## src/rtl/fx2_slave_fifo_writer.sv

```systemverilog
// fx2_slave_fifo_writer: IFCLK sample FIFO drained into the FX2LP slave FIFO.
// Define FX2_FLUSH_TIMEOUT_EN for the idle-timeout PKTENDN short-packet commit.
module fx2_slave_fifo_writer #(
  parameter int DEPTH_LOG2 = 4,
  parameter int PKT_BYTES  = 512
) (
  input  logic                  CLK,
  input  logic                  RESET_N,
  input  logic                  ENABLE,
  input  logic                  CLEAR,
  input  logic [7:0]            IN_DATA,
  input  logic                  IN_VALID,
  input  logic                  FLAGN_FULL,
`ifdef FX2_FLUSH_TIMEOUT_EN
  input  logic [15:0]           FLUSH_TIMEOUT,
`endif
  output logic [7:0]            FD,
  output logic                  SLWRN,
  output logic                  PKTENDN,
  output logic [DEPTH_LOG2:0]   LEVEL,
  output logic                  OVERFLOW,
  output logic [15:0]           DROP_COUNT
);

  localparam int DEPTH = 1 << DEPTH_LOG2;
  localparam int LW    = DEPTH_LOG2 + 1;
  localparam int PW    = (PKT_BYTES > 1) ? $clog2(PKT_BYTES) : 1;
  localparam logic [PW-1:0] PKT_LAST = PW'(PKT_BYTES - 1);

  logic [7:0]            mem_q [DEPTH];
  logic [DEPTH_LOG2-1:0] wr_ptr_q, wr_ptr_d;
  logic [DEPTH_LOG2-1:0] rd_ptr_q, rd_ptr_d;
  logic [LW-1:0]         level_q, level_d;
  logic [7:0]            fd_q, fd_d;
  logic                  slwrn_q, slwrn_d;
  logic                  pktendn_q, pktendn_d;
  logic                  ovf_q, ovf_d;
  logic [15:0]           drop_q, drop_d;
  logic [PW-1:0]         pkt_q, pkt_d;

  logic full;
  logic empty;
  logic push;
  logic pop;
  logic drop;
  logic flush;

  assign full  = (level_q == LW'(DEPTH));
  assign empty = (level_q == '0);
  assign push  = !CLEAR && ENABLE && IN_VALID && !full;
  assign drop  = !CLEAR && ENABLE && IN_VALID && full;
  assign pop   = !CLEAR && ENABLE && FLAGN_FULL && !empty;

`ifdef FX2_FLUSH_TIMEOUT_EN
  logic [15:0] idle_q, idle_d;

  // Commit a short packet only when the bus is quiet and something is pending.
  assign flush = !CLEAR && ENABLE && FLAGN_FULL && !pop
              && (FLUSH_TIMEOUT != '0) && (pkt_q != '0)
              && (idle_q == FLUSH_TIMEOUT);

  always_comb begin
    idle_d = idle_q;
    if (CLEAR) begin
      idle_d = '0;
    end else if (push || pop || flush) begin
      idle_d = '0;
    end else if (ENABLE && idle_q != 16'hFFFF) begin
      idle_d = idle_q + 16'd1;
    end
  end

  always_ff @(posedge CLK or negedge RESET_N) begin
    if (!RESET_N) begin
      idle_q <= '0;
    end else begin
      idle_q <= idle_d;
    end
  end
`else
  assign flush = 1'b0;
`endif

  always_comb begin
    wr_ptr_d  = wr_ptr_q;
    rd_ptr_d  = rd_ptr_q;
    level_d   = level_q;
    fd_d      = fd_q;
    slwrn_d   = 1'b1;
    pktendn_d = 1'b1;
    ovf_d     = ovf_q;
    drop_d    = drop_q;
    pkt_d     = pkt_q;
    if (CLEAR) begin
      wr_ptr_d = '0;
      rd_ptr_d = '0;
      level_d  = '0;
      ovf_d    = 1'b0;
      drop_d   = '0;
      pkt_d    = '0;
    end else begin
      if (push) begin
        wr_ptr_d = wr_ptr_q + DEPTH_LOG2'(1);
      end
      if (pop) begin
        rd_ptr_d = rd_ptr_q + DEPTH_LOG2'(1);
        fd_d     = mem_q[rd_ptr_q];
        slwrn_d  = 1'b0;
        // FX2 auto-commits full packets, so the count just wraps.
        pkt_d    = (pkt_q == PKT_LAST) ? '0 : pkt_q + PW'(1);
      end
      if (drop) begin
        ovf_d = 1'b1;
        if (drop_q != 16'hFFFF) begin
          drop_d = drop_q + 16'd1;
        end
      end
      case ({push, pop})
        2'b10:   level_d = level_q + LW'(1);
        2'b01:   level_d = level_q - LW'(1);
        default: level_d = level_q;
      endcase
      if (flush) begin
        pktendn_d = 1'b0;
        pkt_d     = '0;
      end
    end
  end

  always_ff @(posedge CLK) begin
    if (push) begin
      mem_q[wr_ptr_q] <= IN_DATA;
    end
  end

  always_ff @(posedge CLK or negedge RESET_N) begin
    if (!RESET_N) begin
      wr_ptr_q  <= '0;
      rd_ptr_q  <= '0;
      level_q   <= '0;
      fd_q      <= '0;
      slwrn_q   <= 1'b1;
      pktendn_q <= 1'b1;
      ovf_q     <= 1'b0;
      drop_q    <= '0;
      pkt_q     <= '0;
    end else begin
      wr_ptr_q  <= wr_ptr_d;
      rd_ptr_q  <= rd_ptr_d;
      level_q   <= level_d;
      fd_q      <= fd_d;
      slwrn_q   <= slwrn_d;
      pktendn_q <= pktendn_d;
      ovf_q     <= ovf_d;
      drop_q    <= drop_d;
      pkt_q     <= pkt_d;
    end
  end

  assign FD         = fd_q;
  assign SLWRN      = slwrn_q;
  assign PKTENDN    = pktendn_q;
  assign LEVEL      = level_q;
  assign OVERFLOW   = ovf_q;
  assign DROP_COUNT = drop_q;

endmodule

```

## config.mk

```make
export PLATFORM = asap7
export DESIGN_NAME = fx2_slave_fifo_writer
export DESIGN_NICKNAME = d
export VERILOG_FILES = /design/src/rtl/fx2_slave_fifo_writer.sv
export SDC_FILE = /design/constraint.sdc
export NUM_CORES = 1
export LEC_CHECK = 0
export BUFFER_PORTS_ARGS = -buffer_cell BUFx2_ASAP7_75t_R
export CORE_MARGIN = 1.5
export CORE_UTILIZATION = 56
export CORNER = TC
export CTS_CLUSTER_SIZE = 24
export DETAILED_ROUTE_END_ITERATION = 8
export HOLD_SLACK_MARGIN = 8.0
export PLACE_DENSITY = 0.78
export SYNTH_ARGS = -nofsm -noshare
export SYNTH_HDL_FRONTEND = slang
export SYNTH_SLANG_ARGS = --single-unit
```

## constraint.sdc

```tcl
# times in ps, capacitances in fF
create_clock -name CLK -period 360 [get_ports CLK]
set_input_delay 72 -clock CLK [delete_from_list [all_inputs] [get_ports CLK]]
set_output_delay 72 -clock CLK [all_outputs]
set_load 10 [all_outputs]
```

==> implementation parameters, run 1 <==
Parameter                              Value

GRT
  GRT Util Overall    0.0915
  Largest net degree at the start of global routing    46
  Total global routing overflow    0
  Vias in the first global route    7343
  Global-route wire length before repair    3640 um

Critical path
  Crit-path max FO    4
  Worst setup SP type    register
  Critical path endpoint category    register
  Critical path data arrival time    415 ps
  Worst Path Required    426 ps
  Worst setup path class    register to register
  FF-to-FF path depth    11

Final layout
  Number of nets in the layout    1004
  Top library cells by usage in the layout, fill and taps aside    AO21x1_ASAP7_75t_R (144), DFFHQNx1_ASAP7_75t_R (128), INVx1_ASAP7_75t_R (74), NOR2x1_ASAP7_75t_R (74), NAND2x1_ASAP7_75t_R (73)
  Antenna Cells    0
  Synthesis-to-finish area growth    9.34%
  Final standard cell utilization of the core    0.629
  Final instance area    132 sq um
  Most common cell after layout, fill and taps aside    AO21x1_ASAP7_75t_R
  Flip-flop and latch area    52.1 sq um
  Share of layout cells above drive strength 1    0.276
  Fill count    1092
  Area used by multi-input combinational logic    58.8 sq um
  Non-filler instance count after layout    1105

Yosys
  Mean post-synth cell area    0.130 sq um
  Area share of the leading cell type in the synthesized netlist    0.310
  FFs w/ async S/R, synth    0.234
  Area share of xor/xnor cells in the synthesized design    0.00533
  Post-synthesis sequential area ratio    0.433
  Flip-flop and latch count after synthesis    167
  Number of library cell types mapped by synthesis    40
  Warning count from the yosys run    1
  Area fraction in compound gates after synthesis    0.239
  Share of synthesized cell area in full adder, half adder and majority cells    0.00339
  Top cell type by total area after synthesis    DFFHQNx1_ASAP7_75t_R
  Synth top area cells    DFFHQNx1_ASAP7_75t_R (31%), DFFASRHQNx1_ASAP7_75t_R (12%), AO21x1_ASAP7_75t_R (10%)
  Largest family of logic cells by synthesized area    simple AND/OR/NAND/NOR gates
  Post-synthesis share of cell area spent on and, or, nand and nor gates    0.240
  Synthesized netlist cell count    923
  Post-synth design cell area    120 sq um
  Synth Flop Type    DFFHQNx1_ASAP7_75t_R

Placed design
  Post-detailed-placement cell area    126 sq um
  RD Place Congestion    0.573
  Placed Cells    1075
  Count of buffers inserted at the top-level ports    44
  Detailed-placement wirelength estimate    1580 um
  Setup Slack @ Placement    10.3 ps

Power
  Worst vdd rail ir drop    0.00453 V
  Cell Pwr Density    11000 mW/mm^2
  Lkg Pwr    0.125 uW

Floorplan
  Initial core utilization    0.575
  Vertical die dimension    17.7 um
  Die extent in x    17.7 um
  Core Box Area    209 sq um
  Placement row count    53
  I/O pin count    46
  Die footprint    312 sq um

Clock tree
  Clock tree buffer depth    2
  Htree depth    4
  CTS Buf Count    17
  Post-CTS Setup Bufs    0
  Clock edge transition at the registers on the reported setup and hold paths    17 ps
  Total clock sinks    167
  Hold buffers post-CTS    0
  Total of cells resized after clock tree synthesis    0
  Library cell used as clock root buffer    BUFx4_ASAP7_75t_R
  Clock insertion delay at the later pin of the skew report    87 ps
  Clock tree from TritonCTS    done

Outcome
  Outcome    finished clean

Timing
  Least-Margin Pin Slew    187 ps
  Number of failing hold endpoints at the final stage    0
  Skew final    5.87 ps
  Final TNS setup    0 ps
  Final critical-path required period    349 ps
  Number of endpoints failing setup at the final stage    0
  F_max    2.86 GHz
  Total count of max-transition violations in the final report    0
  Setup slack after layout    10.9 ps
  Share of the cycle needed by the critical path after routing    0.970
  Slew headroom    0.416
  RSZ-0062 raised after global routing    no

Routing
  Length of the first detailed-routing pass in iterations    4
  Detailed-route wire length per cell    2.10 um
  DRT Wirelength    2330 um
  Starting DRT DRC Count    213
  Number of vias per cell after detailed routing    7.50
  Vias after detailed routing    8289
  Antenna viol nets, final    0
  DR DRC count    0

Flow run
  Count of max-cap constraint violations    0

Min path
  Class of the worst hold path    input port to asynchronous set/reset pin
[report_power, final]
group / total, uW / internal (uW) / leakage (uW) / switching, uW
clock: 489 / 283 / 0.00769 / 206
sequential: 614 / 579 / 0.0335 / 34.9
combinational: 341 / 145 / 0.0833 / 197
total: 1440 / 1010 / 0.125 / 437
[logic make-up (layout without fill, tap and decap cells)]
group,Yosys count,count (layout)
flip-flops,167,167
XOR/XNOR,4,4
adder cells (fa/ha/maj),2,2
buffers and inverters,152,189
AND/OR/NAND/NOR,318,318
AO/OA/AOI/OAI,279,279
other,1,40
[layer usage]
| layer | vias up | wire (um) | global-route usage |
|---|---|---|---|
| M1 | 3204 | - | - |
| M2 | 4566 | 900 | 0.224 |
| M3 | 472 | 1130 | 0.180 |
| M4 | 47 | 240 | 0.0218 |
| M5 | 0 | 50 | 0.0202 |
| M6 | 0 | 0 | 0 |
| M7 | - | 0 | 0 |
[synth_stat cells (all sizes together), types with 2 or more instances]
library cell and n:
NOR3 2, AOI21 5, OA21 58, AO221 16, OR3 30, INV 78, OAI21 13, BUF 74
NAND2 74, AND3 35, AND4 14, OR2 4, XNOR2 4, AND2 66, AND5 4, AOI22 8
OA211 19, OR5 8, OAI22 8, AO21 147, DFFASRHQN 39, NOR2 76, OR4 5, AO211 2
FA 2, DFFHQN 128
[state kept, by name, indices dropped and copies added (netlist names)]
| name | flops |
|---|---|
| wr_ptr_q | 4 |
| FD | 8 |
| LEVEL | 5 |
| OVERFLOW | 1 |
| SLWRN | 1 |
| mem_q | 128 |
| DROP_COUNT | 16 |
| rd_ptr_q | 4 |
[worst max-delay path, stage by stage, from the launching register on]
cell                     delay (ps)
DFFASRHQNx1_ASAP7_75t_R          60
BUFx3_ASAP7_75t_R                25
AND4x1_ASAP7_75t_R               40
NOR2x1_ASAP7_75t_R               27
NOR2x2_ASAP7_75t_R               17
FAx1_ASAP7_75t_R                 27
INVx1_ASAP7_75t_R                23
FAx1_ASAP7_75t_R                 30
INVx1_ASAP7_75t_R                14
AND2x2_ASAP7_75t_R               23
AO22x1_ASAP7_75t_R               24
AO21x1_ASAP7_75t_R               19
[worst paths after layout]
kind	from	end	slack, ps
setup / recovery	LEVEL[2]	LEVEL[3]	11
hold / removal	RESET_N	DROP_COUNT[1]	14
setup reg to reg	LEVEL[2]	LEVEL[3]	11
hold reg to reg	mem_q[15][2]	mem_q[15][2]	51
max in group asynchronous	RESET_N	SLWRN	254
min in group CLK	CLEAR	wr_ptr_q[3]	26
[per-stage QoR]
step,total power (uW),hold WS [ps]
3_5_place_dp,971,51.6
6_report,1440,13.5
5_1_grt,1480,16.0
3_3_place_gp,970,51.0
2_1_floorplan,910,45.3
4_1_cts,1450,18.6
[final cells by class]
| class | count | share of cell area |
|---|---|---|
| sequential | 167 | 0.396 |
| clock buffer | 24 | 0.0367 |
| timing repair buffer | 81 | 0.0543 |
| tap | 106 | 0.0235 |
| inverter | 78 | 0.0265 |
| clock inverter | 6 | 0.00354 |
| tie | 40 | 0.0133 |
| multi-input combinational | 603 | 0.447 |
(Power assumes the default switching activity.)
==> inputs of run 2 (changes only) <==
--- a/config.mk
+++ b/config.mk
@@ -6,13 +6,13 @@
 export NUM_CORES = 1
 export LEC_CHECK = 0
 export BUFFER_PORTS_ARGS = -buffer_cell BUFx2_ASAP7_75t_R
-export CORE_MARGIN = 1.5
 export CORE_UTILIZATION = 56
 export CORNER = TC
 export CTS_CLUSTER_SIZE = 24
 export DETAILED_ROUTE_END_ITERATION = 8
 export HOLD_SLACK_MARGIN = 8.0
 export PLACE_DENSITY = 0.78
+export SLEW_MARGIN = 10
 export SYNTH_ARGS = -nofsm -noshare
 export SYNTH_HDL_FRONTEND = slang
 export SYNTH_SLANG_ARGS = --single-unit
==> constraint.sdc (replaced) <==
# times in ps, capacitances in fF
create_clock -name CLK -period 305 [get_ports CLK]
set_input_delay 61 -clock CLK [delete_from_list [all_inputs] [get_ports CLK]]
set_output_delay 61 -clock CLK [all_outputs]
set_load 10 [all_outputs]
==> run 2 against run 1 <==
The flow now finishes with violations (setup timing); cell count is 3.5% higher; worst hold slack got worse by 1.1 ps; utilization up 1.0 points; sequential cell count stayed put; clock skew is 0.12 ps higher; cell area increased by 3.5%; critical path type unchanged; fmax increased by 2.8%; sequential power up 18%; clock power increased by 29%.
==> implementation parameters, run 2 (synthesized netlist as in run 1, its figures left out) <==
Parameter                              Value

Critical path
  Worst setup path class    register to register
  Library cell contributing the largest single delay on the critical path    DFFASRHQNx1_ASAP7_75t_R
  Worst Path Required    381 ps
  Crit-path max FO    3
  Critical path data arrival time    416 ps
  Delay-heaviest family, CP    simple AND/OR/NAND/NOR gates
  FF-to-FF path depth    11
  R2R Path End    LEVEL[3]
  Cell-by-cell trace of the critical path    AND5x1 > NOR2x2 > INVx3 > NOR2x2 > FAx1 > INVx1 > FAx1 > INVx1 > AND2x2 > AO22x1 > AO21x1
  Slack of the worst reg-to-reg path    -35 ps
  Critical path endpoint category    register
  Worst setup SP type    register
  Largest stage delay, worst path    65 ps
  R2r startpoint    LEVEL[1]
  Buffers and inverters on the worst path    3

Floorplan
  Initial core utilization    0.564
  Core Box Area    213 sq um
  Die footprint    278 sq um
  Vertical die dimension    16.7 um
  Die extent in x    16.7 um
  I/O pin count    46
  Placement row count    54

Final layout
  Number of nets in the layout    1040
  Most common cell after layout, fill and taps aside    AO21x1_ASAP7_75t_R
  Antenna Cells    0
  Register name with the most flops    mem_q
  Share of layout cells above drive strength 1    0.307
  Final instance area    136 sq um
  Top library cells by usage in the layout, fill and taps aside    AO21x1_ASAP7_75t_R (144), DFFHQNx1_ASAP7_75t_R (128), NOR2x1_ASAP7_75t_R (74), INVx1_ASAP7_75t_R (73), NAND2x1_ASAP7_75t_R (72)
  Synthesis-to-finish area growth    13.2%
  Number of flip-flops in the largest register    128
  Final standard cell utilization of the core    0.639
  Fill count    1120

Min path
  Class of the worst hold path    input port to register
  Hold path cells    3
  End point of the most critical hold path    DROP_COUNT[15]
  Hold wc startpoint    CLEAR

Routing
  Detailed-route wire length per cell    2.11 um
  Antenna viol nets, final    0
  Length of the first detailed-routing pass in iterations    4
  Number of vias per cell after detailed routing    7.40
  DR DRC count    0
  Vias after detailed routing    8470
  DRT Wirelength    2420 um
  Starting DRT DRC Count    263

Outcome
  Outcome    complete, but fails checks
  Failing checks    setup timing

GRT
  GRT Util Overall    0.106
  Total global routing overflow    0
  Vias in the first global route    7675
  M3 Usage GRT    0.217
  Most Crowded Layer GR    M2
  M4 demand-to-capacity share in global routing    0.0244
  Routing usage on M2    0.251
  Global-route wire length before repair    3820 um
  Largest net degree at the start of global routing    39

Flow run
  Count of max-cap constraint violations    0

Timing
  Skew final    5.99 ps
  RSZ-0062 raised after global routing    yes
  Share of the cycle needed by the critical path after routing    1.11
  Least-Margin Pin Slew    129 ps
  Total count of max-transition violations in the final report    0
  Slew headroom    0.597
  Setup slack after layout    -34.7 ps
  Number of endpoints failing setup at the final stage    4
  Final critical-path required period    340 ps
  Number of failing hold endpoints at the final stage    0
  F_max    2.94 GHz

Power
  Lkg Pwr    0.134 uW
  Comb power frac    0.237
  Cell Pwr Density    13100 mW/mm^2
  Worst vdd rail ir drop    0.00537 V
  Clock Power Share    0.355
  Internal power    1240 uW
  Net switching power figure    534 uW
  Pwr Total    1780 uW
  Flop pwr share    0.408
  Switching power share of the total    0.300

Clock tree
  Clock tree buffer depth    2
  Clock tree from TritonCTS    done
  Total clock sinks    167
  Clock insertion delay at the later pin of the skew report    85 ps
  Htree depth    4
  Clock edge transition at the registers on the reported setup and hold paths    17 ps
  CTS Buf Count    17
  Library cell used as clock root buffer    BUFx4_ASAP7_75t_R

Placed design
  RD Place Congestion    0.584
  Count of buffers inserted at the top-level ports    44
  Detailed-placement wirelength estimate    1640 um
  Post-detailed-placement cell area    130 sq um
-- run 2: changes by cell type in the layout (fill, tap and decap cells not counted), sizes merged --
cell,before,now
BUF,105,142
-- run 2: power by group through the flow --
stage	logic (uW)	clock network, uW	registers, uW
2_1_floorplan	333	0	740
3_5_place_dp	412	0	744
4_1_cts	415	632	726
3_3_place_gp	409	0	744
5_1_grt	439	651	728
6_report	422	631	726
-- run 2: cell type report --
| type | count | area (sq um) | share of cell area |
|---|---|---|---|
| Inverter | 78 | 3.50 | 0.0257 |
| Timing Repair Buffer | 117 | 10.7 | 0.0787 |
| Multi-Input combinational cell | 603 | 59.1 | 0.434 |
| Sequential cell | 167 | 52.1 | 0.382 |
| Tie cell | 40 | 1.75 | 0.0128 |
| Tap cell | 108 | 3.15 | 0.0231 |
| Clock buffer | 25 | 5.39 | 0.0396 |
| Clock inverter | 6 | 0.539 | 0.00396 |
-- run 2: how the worst max path moves through the flow --
stage / start / endpoint / slack [ps] / cells past startpoint
3_3_place_gp: ENABLE / LEVEL[4] / -25 / 12
2_1_floorplan: LEVEL[3] / LEVEL[3] / -82 / 11
3_5_place_dp: ENABLE / LEVEL[4] / -28 / 12
6_report: LEVEL[1] / LEVEL[3] / -35 / 11
5_1_grt: LEVEL[1] / LEVEL[3] / -42 / 11
4_1_cts: LEVEL[1] / LEVEL[3] / -29 / 11
-- run 2: layer usage --
metal  up-vias  wire, um
M7           -         0
M6           0         0
M5           0        51
M3         477      1210
M1        3277         -
M2        4658       888
M4          58       269
-- run 2: tightest hold or removal path, stage by stage --
cell and delay [ps]:
BUFx2_ASAP7_75t_R 14, BUFx3_ASAP7_75t_R 24, OAI21x1_ASAP7_75t_R 11
-- run 2: through the flow --
| stage | instances | TNS (ps) | setup slack, ps | hold slack (ps) |
|---|---|---|---|---|
| 2_1_floorplan | 962 | -285 | -81.6 | 34.3 |
| 3_3_place_gp | 1108 | -50.8 | -24.7 | 51.7 |
| 3_5_place_dp | 1108 | -67.8 | -28.4 | 51.8 |
| 4_1_cts | 1143 | -72.3 | -29.4 | 9.87 |
| 5_1_grt | 1144 | -114 | -41.9 | 9.73 |
| 6_report | 1144 | -83.0 | -34.7 | 12.4 |
-- run 2: repair_timing --
item | 4_1_cts | 5_1_grt
cloned | 0 | 0
setup endpoints to repair | 12 | 70
resized for setup | 2 | 9
pin swaps | 3 | 1
setup buffers | 0 | 1
hold buffers | 4 | 0
endpoints found under the hold margin | 19 | 0
==> inputs of run 3 (changes only) <==
--- a/config.mk
+++ b/config.mk
@@ -6,12 +6,14 @@
 export NUM_CORES = 1
 export LEC_CHECK = 0
 export BUFFER_PORTS_ARGS = -buffer_cell BUFx2_ASAP7_75t_R
-export CORE_UTILIZATION = 56
+export CELL_PAD_IN_SITES_DETAIL_PLACEMENT = 1
+export CELL_PAD_IN_SITES_GLOBAL_PLACEMENT = 2
+export CORE_UTILIZATION = 37
 export CORNER = TC
 export CTS_CLUSTER_SIZE = 24
 export DETAILED_ROUTE_END_ITERATION = 8
 export HOLD_SLACK_MARGIN = 8.0
-export PLACE_DENSITY = 0.78
+export PLACE_DENSITY = 0.76
 export SLEW_MARGIN = 10
 export SYNTH_ARGS = -nofsm -noshare
 export SYNTH_HDL_FRONTEND = slang
==> run 3 against run 2 <==
Cell area rose by 2.5%; total power rose by 2.3%; worst hold slack improved by 8.8 ps; global-route usage fell by 2.2 points; clock-buffer cell count rose by 2; cell count rose by 3.8%; setup slack improved by 5.4 ps; die area rose by 45%; combinational power rose by 5.7%; clock skew rose by 1.3 ps; the run still ends with setup timing unresolved; sequential power barely moved.
==> implementation parameters, run 3 (synthesized netlist as in run 1, its figures left out) <==
Parameter                              Value

Clock tree
  Clock tree from TritonCTS    done
  Total clock sinks    167
  CTS Buf Count    17
  Htree depth    4
  Library cell used as clock root buffer    BUFx4_ASAP7_75t_R
  Clock insertion delay at the later pin of the skew report    88 ps
  Clock tree buffer depth    2
  Clock edge transition at the registers on the reported setup and hold paths    16 ps

Power
  Switching power share of the total    0.301
  Cell Pwr Density    13000 mW/mm^2
  Clock Power Share    0.356
  Comb power frac    0.245
  Internal power    1270 uW
  Flop pwr share    0.399
  Net switching power figure    549 uW
  Lkg Pwr    0.141 uW
  Worst vdd rail ir drop    0.00449 V

Final layout
  Area used by multi-input combinational logic    59.1 sq um
  Share of layout cells above drive strength 1    0.320
  Number of nets in the layout    1059
  Register name with the most flops    mem_q
  Fill count    2017
  Number of flip-flops in the largest register    128
  Final instance area    140 sq um
  Flip-flop and latch area    52.1 sq um
  Synthesis-to-finish area growth    16.1%
  Antenna Cells    0
  Top library cells by usage in the layout, fill and taps aside    AO21x1_ASAP7_75t_R (144), DFFHQNx1_ASAP7_75t_R (128), NOR2x1_ASAP7_75t_R (74), INVx1_ASAP7_75t_R (73), NAND2x1_ASAP7_75t_R (72)
  Non-filler instance count after layout    1188
  Most common cell after layout, fill and taps aside    AO21x1_ASAP7_75t_R

Placed design
  Detailed-placement wirelength estimate    1880 um
  RD Place Congestion    0.555
  Post-detailed-placement cell area    131 sq um
  Placed Cells    1141
  Count of buffers inserted at the top-level ports    44
  Setup Slack @ Placement    -38.4 ps

Critical path
  Crit-path max FO    4
  Worst setup path class    register to register
  Worst setup SP type    register
  FF-to-FF path depth    11
  Critical path data arrival time    416 ps
  R2R Path End    LEVEL[3]
  Slack of the worst reg-to-reg path    -29 ps
  Critical path endpoint category    register
  R2r startpoint    LEVEL[3]
  Worst Path Required    386 ps

Routing
  Detailed-route wire length per cell    2.30 um
  Antenna viol nets, final    0
  Number of vias per cell after detailed routing    7.12
  Vias after detailed routing    8459
  Starting DRT DRC Count    265
  DRT Wirelength    2730 um
  DR DRC count    0
  Length of the first detailed-routing pass in iterations    4

GRT
  M3 Usage GRT    0.171
  Largest net degree at the start of global routing    34
  GRT Util Overall    0.0840
  M4 demand-to-capacity share in global routing    0.0192
  Total global routing overflow    0
  Global-route wire length before repair    4250 um
  Vias in the first global route    7838
  Most Crowded Layer GR    M2
  Routing usage on M2    0.201

Timing
  Skew final    7.25 ps
  Share of the cycle needed by the critical path after routing    1.10
  Final critical-path required period    334 ps
  Slew headroom    0.587
  RSZ-0062 raised after global routing    yes
  Least-Margin Pin Slew    132 ps
  Number of failing hold endpoints at the final stage    0
  F_max    2.99 GHz
  Total count of max-transition violations in the final report    0
  Number of endpoints failing setup at the final stage    4
  Setup slack after layout    -29.3 ps

Min path
  Class of the worst hold path    input port to asynchronous set/reset pin

Floorplan
  Placement row count    66
  Die extent in x    20.0 um
  Initial core utilization    0.376
  Vertical die dimension    20.0 um
  Die footprint    402 sq um
  Core Box Area    320 sq um
  I/O pin count    46

Flow run
  Count of max-cap constraint violations    0

Outcome
  Outcome    complete, but fails checks
  Failing checks    setup timing
[run 3: cell types whose count changed in the layout (fill, tap and decap cells not counted), moves of 2 or more]
cell	before	now
BUFx12f_ASAP7_75t_R	0	3
BUFx4f_ASAP7_75t_R	4	1
INVx4_ASAP7_75t_R	0	2
BUFx3_ASAP7_75t_R	50	67
INVx2_ASAP7_75t_R	4	2
INVx3_ASAP7_75t_R	4	2
BUFx6f_ASAP7_75t_R	19	25
BUFx2_ASAP7_75t_R	47	44
[run 3: layer usage]
layer	part of all wire	vias to the layer above	wire length, um
M7	0	-	0
M6	0	0	0
M5	0.016	0	44
M4	0.051	48	139
M3	0.49	286	1350
M2	0.44	4809	1200
M1	-	3316	-
[run 3: worst max-delay path by stage]
stage,from,endpoint,depth (start not counted)
finish,LEVEL[3],LEVEL[3],11
floorplan,LEVEL[3],LEVEL[3],11
CTS,LEVEL[3],LEVEL[3],11
global route,LEVEL[0],LEVEL[3],11
global placement,ENABLE,LEVEL[4],12
detailed placement,ENABLE,LEVEL[4],12
[run 3: final cells by class]
| cell class | instances | share of cell area |
|---|---|---|
| multi-input combinational | 603 | 0.423 |
| sequential | 167 | 0.373 |
| timing repair buffer | 136 | 0.0950 |
| clock buffer | 27 | 0.0401 |
| tap | 132 | 0.0275 |
| inverter | 78 | 0.0255 |
| tie | 40 | 0.0125 |
| clock inverter | 5 | 0.00355 |
[run 3: worst max-delay path, cell delays in order (launching register included)]
cell                     delay [ps]
DFFASRHQNx1_ASAP7_75t_R          71
AND5x2_ASAP7_75t_R               46
NOR2x2_ASAP7_75t_R               14
INVx3_ASAP7_75t_R                12
NOR2x2_ASAP7_75t_R               12
FAx1_ASAP7_75t_R                 35
INVx1_ASAP7_75t_R                25
FAx1_ASAP7_75t_R                 33
INVx1_ASAP7_75t_R                13
AND2x2_ASAP7_75t_R               23
AO22x1_ASAP7_75t_R               25
AO21x1_ASAP7_75t_R               20
[run 3: power groups by stage]
stage               clock (uW)  sequential (uW)  combinational [uW]
global placement             0              745                 418
global route               675              728                 465
finish                     648              726                 446
detailed placement           0              745                 421
CTS                        655              726                 426
floorplan                    0              740                 333
[run 3: repair_timing]
item	CTS	global route
pin swaps	3	14
gates resized for setup	1	27
gates cloned	0	1
endpoints found under the hold margin	13	0
setup buffers	4	9
setup endpoints to repair	3	43
hold buffers	3	0
[run 3: stage by stage]
stage	total power [uW]	hold WS (ps)	setup TNS (ps)	utilization
after floorplan	1070	34.3	-285	-
after global placement	1160	51.2	-71.0	0.410
after detailed placement	1170	51.4	-89.5	0.410
after CTS	1810	16.1	-94.5	0.431
after global routing	1870	12.7	-164	0.436
final	1820	21.2	-72.7	0.436
